===== src/rtl/uart_tx_param.sv =====
// Parametrised UART transmitter: start bit, 5..9 data bits LSB first, optional parity, 1 or 2 stop bits.
// Latency: the start bit appears on tx one cycle after the tx_valid/tx_ready handshake.
// Backpressure: a one-word holding register; tx_ready stays low while it is full, so a further word waits.
module uart_tx_param #(
  parameter int CLK_DIV   = 868,
  parameter int DATA_BITS = 8,
  parameter int PARITY    = 0,
  parameter int STOP_BITS = 1
) (
  input  logic                 clk,
  input  logic                 rst,
  input  logic                 tx_valid,
  input  logic [DATA_BITS-1:0] tx_data,
  output logic                 tx_ready,
  output logic                 tx,
  output logic                 tx_busy
);

  localparam int BW = $clog2(CLK_DIV);
  localparam int CW = 4;
  localparam logic [BW-1:0] BAUD_LAST = BW'(CLK_DIV - 1);
  localparam logic [CW-1:0] LAST_DATA = CW'(DATA_BITS - 1);
  localparam logic [CW-1:0] LAST_STOP = CW'(STOP_BITS - 1);

  typedef enum logic [2:0] {
    S_IDLE,
    S_START,
    S_DATA,
    S_PAR,
    S_STOP
  } state_t;

  state_t                 state, state_n;
  logic [BW-1:0]          baud, baud_n;
  logic [CW-1:0]          bit_cnt, bit_n;
  logic [DATA_BITS-1:0]   shift, shift_n;
  logic                   par_bit, par_n;
  logic [DATA_BITS-1:0]   hold;
  logic                   hold_full;
  logic                   take;
  logic                   tx_n;
  logic                   bit_end;

  // Parity over the data bits: even = plain XOR, odd = inverted XOR.
  function automatic logic calc_par(input logic [DATA_BITS-1:0] w);
    return (PARITY == 1) ? ~(^w) : (^w);
  endfunction

  assign bit_end  = (baud == BAUD_LAST);
  assign tx_ready = ~hold_full;
  assign tx_busy  = (state != S_IDLE);

  // Holding register: filled on handshake, drained when the FSM starts a frame.
  always_ff @(posedge clk or negedge rst) begin
    if (!rst) begin
      hold      <= '0;
      hold_full <= 1'b0;
    end else if (take) begin
      hold_full <= 1'b0;
    end else if (tx_valid && tx_ready) begin
      hold      <= tx_data;
      hold_full <= 1'b1;
    end
  end

  // Frame state, baud/bit counters, shifter and the registered serial line.
  always_ff @(posedge clk or negedge rst) begin
    if (!rst) begin
      state   <= S_IDLE;
      baud    <= '0;
      bit_cnt <= '0;
      shift   <= '0;
      par_bit <= 1'b0;
      tx      <= 1'b1;
    end else begin
      state   <= state_n;
      baud    <= baud_n;
      bit_cnt <= bit_n;
      shift   <= shift_n;
      par_bit <= par_n;
      tx      <= tx_n;
    end
  end

  // Next-state logic; tx is derived from the next state so the line is registered with no extra cycle.
  always_comb begin
    state_n = state;
    baud_n  = (state == S_IDLE || bit_end) ? '0 : baud + 1'b1;
    bit_n   = bit_cnt;
    shift_n = shift;
    par_n   = par_bit;
    take    = 1'b0;
    case (state)
      S_IDLE: begin
        if (hold_full) begin
          take    = 1'b1;
          state_n = S_START;
          baud_n  = '0;
          bit_n   = '0;
          shift_n = hold;
          par_n   = calc_par(hold);
        end
      end
      S_START: begin
        if (bit_end) begin
          state_n = S_DATA;
          bit_n   = '0;
        end
      end
      S_DATA: begin
        if (bit_end) begin
          shift_n = shift >> 1;
          if (bit_cnt == LAST_DATA) begin
            state_n = (PARITY != 0) ? S_PAR : S_STOP;
            bit_n   = '0;
          end else begin
            bit_n = bit_cnt + 1'b1;
          end
        end
      end
      S_PAR: begin
        if (bit_end) begin
          state_n = S_STOP;
          bit_n   = '0;
        end
      end
      S_STOP: begin
        if (bit_end) begin
          if (bit_cnt == LAST_STOP) begin
            bit_n = '0;
            // A waiting word goes straight into its start bit, no idle cycle.
            if (hold_full) begin
              take    = 1'b1;
              state_n = S_START;
              baud_n  = '0;
              shift_n = hold;
              par_n   = calc_par(hold);
            end else begin
              state_n = S_IDLE;
            end
          end else begin
            bit_n = bit_cnt + 1'b1;
          end
        end
      end
      default: begin
        state_n = S_IDLE;
      end
    endcase

    case (state_n)
      S_START: tx_n = 1'b0;
      S_DATA:  tx_n = shift_n[0];
      S_PAR:   tx_n = par_n;
      default: tx_n = 1'b1;
    endcase
  end

endmodule


===== config.mk =====
export PLATFORM = asap7
export DESIGN_NAME = uart_tx_param
export DESIGN_NICKNAME = d
export VERILOG_FILES = /design/src/rtl/uart_tx_param.sv
export SDC_FILE = /design/constraint.sdc
export NUM_CORES = 1
export LEC_CHECK = 0
export BUFFER_PORTS_ARGS = -buffer_cell BUFx2_ASAP7_75t_R
export CAP_MARGIN = 5
export CORE_UTILIZATION = 45
export CORNER = BC
export DETAILED_ROUTE_END_ITERATION = 8
export PLACE_DENSITY = 0.62
export SLEW_MARGIN = 0
export SYNTH_ARGS = -nofsm -noshare
export SYNTH_HDL_FRONTEND = slang
export SYNTH_SLANG_ARGS = --single-unit

===== constraint.sdc =====
# times in ps, capacitances in fF
create_clock -name clk -period 260 [get_ports clk]
set_input_delay 39 -clock clk [delete_from_list [all_inputs] [get_ports clk]]
set_output_delay 39 -clock clk [all_outputs]
set_load 2 [all_outputs]

==> flow_summary_export.csv, run 1 <==
group,metric,value,unit
outcome,outcome,"finished, final reports clean",
die,dieArea,96.04,um2
sta,grt_setup_unrepaired,"no",
place,io_buffer_count,13,
synth,syn_area_per_cell,0.1530,um2
critical_path,cp-end-kind,"flip-flop",
synth,ys.flop_type,"DFFASRHQNx1",
synth,synthCells,179,
critical_path,start_kind,"flip-flop",
sta,period_minus_slack,216.2,ps
die,die_y,9.800,um
place,place_ws,46.29,ps
route,vias_per_cell,6.115,
sta,fin_crit_sh,0.8317,
synth,ys_seq_area_frac,0.4984,
power,power.ir.vdd_worst,4.351,mV
route,drt-pass1-iter-count,3,
sta,finClkSkew,3.501,ps
die,rows,28,
finish,num_antenna_cells,0,
global_route,grt_overflow_total,0,
critical_path,path_class,"flip-flop to flip-flop",
global_route,grt_max_degree,37,
synth,synth_most_common_cell,"DFFASRHQNx1",
route,drt_iter0_markers,28,
synth,async_flop_share,1.000,
clock_network,hold_buffers,0,
power,power.leakage,0.01521,uW
global_route,grt_pass1_vias,1740,
sta,setup_tns,0,ps
synth,synth-seq-cells,36,
place,dp_hpwl,346.3,um
synth,synth_top_area_frac,0.4984,
clock_network,cts_resized,0,
synth,post-synth-top-area-cell,"DFFASRHQNx1",
power,power,816.9,uW
clock_network,cts_root_buffer,"BUFx2",
route,detail_route.wl_per_cell,1.578,um
synth,synth.cell_area,27.38,um2
finish,syn_to_final_growth,16.61,%
die,start_util,0.4690,
sta,slew_headroom,0.6341,
synth,yosys-top-cells-count,"36 x DFFASRHQNx1, 21 x NAND2x1, 20 x INVx1",
route,wirelength,453,um
clock_network,insertion_delay,38,ps
clock_network,postCtsSetupBuffers,0,
critical_path,max_stage_delay,59,ps
die,die_x,9.800,um
hold_path,worstHoldPathType,"input pin to flip-flop",
critical_path,cp_common_cell,"OR3x1",
sta,timing.final.ws_setup,43.76,ps
global_route,grt_pass1_wl,777,um
sta,hold_viol_final,0,
critical_path,path_cells,"OR4x1 -> OR2x2 -> OR3x1 -> OR3x1 -> XNOR2x1 -> AND2x2",
route,vias,1755,
route,drc,0,
clock_network,cts_tree,"done",
clock_network,cts_inserted_buffers,5,
finish,nets,241,
place,finalWeightedCongestion,0.5607,
sta,fmax,4624,MHz
finish,final_util,0.5470,
finish,layout-drive-gt1-share,0.2814,
critical_path,slowest_stage,"DFFASRHQNx1",
clock_network,clockBufferDepth,2,
global_route,track_usage,0.06175,
critical_path,critPathMaxFanout,6,
clock_network,cts.sinks,36,
power,p_per_area,25590,mW/mm2
clock_network,cts.reportedPaths.clkPinSlew,24,ps
synth,yosysWarningCount,1,
clock_network,cts_htree_levels,2,
flow_run,drv_cap,0,
sta,hold_slack,12.69,ps
sta,worstMarginPinSlew,117.1,ps
critical_path,arrival,244,ps
sta,finalSetupViolCount,0,
sta,slew_viol_final,0,
die,core,58.38,um2
die,io_pins,14,
synth,ys_top_cells_by_area,"DFFASRHQNx1 50%, NAND2x1 6.7%, OA21x2 4.5%",
route,ant_nets,0,
critical_path,critical_path_required,287,ps
synth,yosysUniqueCellTypes,31,
==> power by group <==
part,total [uW],internal (uW),leakage [uW],switching [uW]
combinational,328,214,0.0106,115
clock,131,62.5,0.000571,68.2
sequential,358,284,0.00409,74.2
==> registers in the layout (all words and copies together), names as in the netlist <==
| name | count |
|---|---|
| baud | 10 |
| hold_full | 1 |
| bit_cnt | 4 |
| tx | 1 |
| par_bit | 1 |
| state | 3 |
| shift | 8 |
| hold | 8 |
==> worst paths after layout <==
kind | from | endpoint | slack, ps | cells after the start
setup reg to reg | baud[0] | baud[9] | 44 | 6
hold reg to reg | shift[7] | shift[7] | 39 | 1
hold / removal | tx_data[4] | hold[4] | 13 | 2
min in group asynchronous | rst | bit_cnt[2] | 18 | 1
max in group asynchronous | rst | tx | 194 | 1
setup / recovery | baud[0] | baud[9] | 44 | 6
==> critical path, delay by kind of cell, from the launching register on <==
kind,cells,cell delay [ps]
flops,1,59
simple gates,5,136
xor+xnor,1,10
==> logic make-up (layout without fill, tap and decap cells) <==
group           after synthesis  count (layout)  share of synthesized area
compound gates               41              41                     0.1773
xor+xnor                      9               9                    0.05325
buf+inv                      26              43                    0.05005
flops                        36              36                     0.4984
other cells                   1              36                   0.001597
simple gates                 66              66                     0.2194
==> per-stage QoR <==
stage | std cells | area, um2
floorplan | 214 | 28.91
global placement | 279 | 31.14
detailed placement | 279 | 31.14
CTS | 287 | 31.93
global route | 287 | 31.93
finish | 287 | 31.93
==> area by class of cell <==
class / count / area [um2]
fill: 325 / 26.45
tap: 56 / 1.633
tie: 36 / 1.575
multi-input combinational: 116 / 12.32
clock inverter: 1 / 0.07290
clock buffer: 7 / 0.7144
sequential: 36 / 13.65
inverter: 21 / 0.9331
timing repair buffer: 14 / 1.035
==> routing by layer <==
layer	routed length [um]	global-route usage
M2	181	0.1384
M3	230	0.1252
M4	30	0.01592
M5	10	0.02140
M6	0	0
M7	0	0
==> placed cells by master (no fill, tap or decap), drive strengths merged, types with 3 or more instances in the layout <==
master	n
DFFASRHQN	36
TIEHI	36
INV	22
NAND2	21
BUF	21
OA21	12
AND3	11
OR3	11
AO21	10
OA222	7
XNOR2	7
AND2	6
OR2	5
OAI21	4
NOR2	4
AND4	3
OR4	3
Power figures use the tool's default switching activity.
==> run 2: changes to the inputs <==
==> constraint.sdc (replaced) <==
# times in ps, capacitances in fF
create_clock -name clk -period 226 [get_ports clk]
set_input_delay 33.9 -clock clk [delete_from_list [all_inputs] [get_ports clk]]
set_output_delay 33.9 -clock clk [all_outputs]
set_load 2 [all_outputs]
==> run 2 against run 1 <==
Compared with the run above: sequential power increased by 14%; clock power increased by 5%; core utilization increased by 0.70 points; power increased by 14%; critical path depth decreased by 1; cell count increased by 2.1%; first-iteration DRC count decreased by 21%; count of clock-buffer cells in the layout increased by 1.
==> flow_summary_export.csv, run 2 (synthesized netlist as in run 1, its figures left out) <==
group,metric,value,unit
outcome,outcome,"finished, final reports clean",
place,dp_hpwl,340,um
critical_path,timing.rr.start,"baud[0]",
clock_network,cts_inserted_buffers,5,
hold_path,worstHoldPathType,"input pin to flip-flop",
sta,slew_viol_final,0,
critical_path,cp-end-kind,"flip-flop",
critical_path,critPathMaxFanout,8,
sta,grt_setup_unrepaired,"no",
route,routed-wl-m4,30,um
critical_path,max_stage_delay,59,ps
sta,worstMarginPinSlew,105.9,ps
route,detail_route.wl_per_cell,1.532,um
clock_network,cts_tree,"done",
finish,layout-drive-gt1-share,0.2996,
finish,multi_input_area,12.32,um2
clock_network,postCtsSetupBuffers,0,
route,drt-m2-wl,182,um
sta,slew_headroom,0.6692,
critical_path,cp-startpoint,"baud[0]",
die,die_y,9.800,um
finish,largestRegisters,"baud x10, hold x8, shift x8",
place,placed_area,31.58,um2
route,vias,1815,
clock_network,cts.sinks,36,
global_route,grt_pass1_vias,1738,
power,power.leakage,0.01569,uW
finish,num_antenna_cells,0,
route,wirelength,449,um
critical_path,start_kind,"flip-flop",
power,power.ir.vdd_worst,5.432,mV
sta,fmax,4661,MHz
die,io_pins,14,
die,die_x,9.800,um
route,drc,0,
sta,finalSetupViolCount,0,
clock_network,cts_resized,0,
route,route.m3.wl,227,um
sta,finClkSkew,3.052,ps
sta,hold_viol_final,0,
critical_path,slowest_stage,"DFFASRHQNx1",
critical_path,critical_path_required,260,ps
global_route,track_usage,0.06048,
finish,syn_to_final_growth,18.11,%
finish,regArea,13.65,um2
sta,fin_crit_sh,0.9493,
route,ant_nets,0,
power,p_per_area,28820,mW/mm2
critical_path,arrival,249,ps
finish,postLayoutCellArea,32.34,um2
sta,period_minus_slack,214.5,ps
finish,nFillCells,310,
finish,top_register,"baud",
route,vias_per_cell,6.195,
global_route,grt_overflow_total,0,
clock_network,hold_buffers,1,
finish,nets,247,
flow_run,drv_cap,0,
die,dieArea,96.04,um2
place,io_buffer_count,13,
hold_path,min-delay-start,"tx_data[3]",
die,rows,28,
route,drt_iter0_markers,22,
global_route,grt_pass1_wl,762,um
die,start_util,0.4690,
place,finalWeightedCongestion,0.5827,
clock_network,cts.reportedPaths.clkPinSlew,24,ps
critical_path,path_class,"flip-flop to flip-flop",
die,core,58.38,um2
sta,setup_tns,0,ps
clock_network,clockBufferDepth,2,
clock_network,insertion_delay,38,ps
global_route,grt_max_degree,24,
clock_network,cts_root_buffer,"BUFx2",
clock_network,cts_htree_levels,2,
finish,largest_reg_flops,10,
finish,layout_common_cells,"36 x DFFASRHQNx1, 36 x TIEHIx1, 21 x NAND2x1, 21 x BUFx2, 20 x INVx1",
critical_path,path_cells,"OR5x2 -> NOR2x2 -> AO32x1 -> OA222x2 -> OAI21x1",
route,drt-pass1-iter-count,4,
==> run 2: cell types whose count changed in the layout (fill, tap and decap cells not counted), sizes merged <==
cell | before | now
BUF | 21 | 28
INV | 22 | 21
==> run 2: metrics by stage <==
step	power, uW	setup WS (ps)	hold slack, ps	std cells	util
CTS	934.2	11.88	6.743	293	0.5539
global route	962.0	5.457	5.633	293	0.5539
finish	932.0	11.47	7.755	293	0.5539
detailed placement	799.8	14.39	38.73	284	0.5410
floorplan	756.1	21.26	8.108	214	-
global placement	793.7	16.57	38.58	284	0.5410
==> run 2: worst paths after layout <==
path / depth (start not counted) / end / slack [ps]
hold / removal: 2 / hold[3] / 8
setup reg to reg: 5 / tx / 11
hold reg to reg: 1 / shift[7] / 39
min in group asynchronous: 2 / bit_cnt[2] / 9
max in group asynchronous: 3 / hold[6] / 165
setup / recovery: 5 / tx / 11
==> run 2: critical path: cells and delay by family, from the launching register on <==
kind	cells	cell delay [ps]
AO/OA/AOI/OAI	3	81
flip-flops	1	59
AND/OR/NAND/NOR	2	68
==> run 2: layout make-up <==
class | instances | share of cell area
Tap cell | 56 | 0.05050
Multi-Input combinational cell | 116 | 0.3810
Clock buffer | 8 | 0.02119
Inverter | 21 | 0.02885
Timing Repair Buffer | 20 | 0.04779
Tie cell | 36 | 0.04869
Sequential cell | 36 | 0.4220
==> run 2: report_power, final <==
part | internal (uW) | switching (uW)
logic | 251 | 137
clock network | 60.8 | 76.3
registers | 326 | 80.6
total | 638 | 294
==> run 2: layer usage <==
layer,GRT usage,part of all wire,vias up
M7,0,0,-
M2,0.1340,0.41,1019
M5,0.02009,0.020,0
M1,-,-,696
M4,0.01927,0.067,12
M6,0,0,0
M3,0.1217,0.51,88
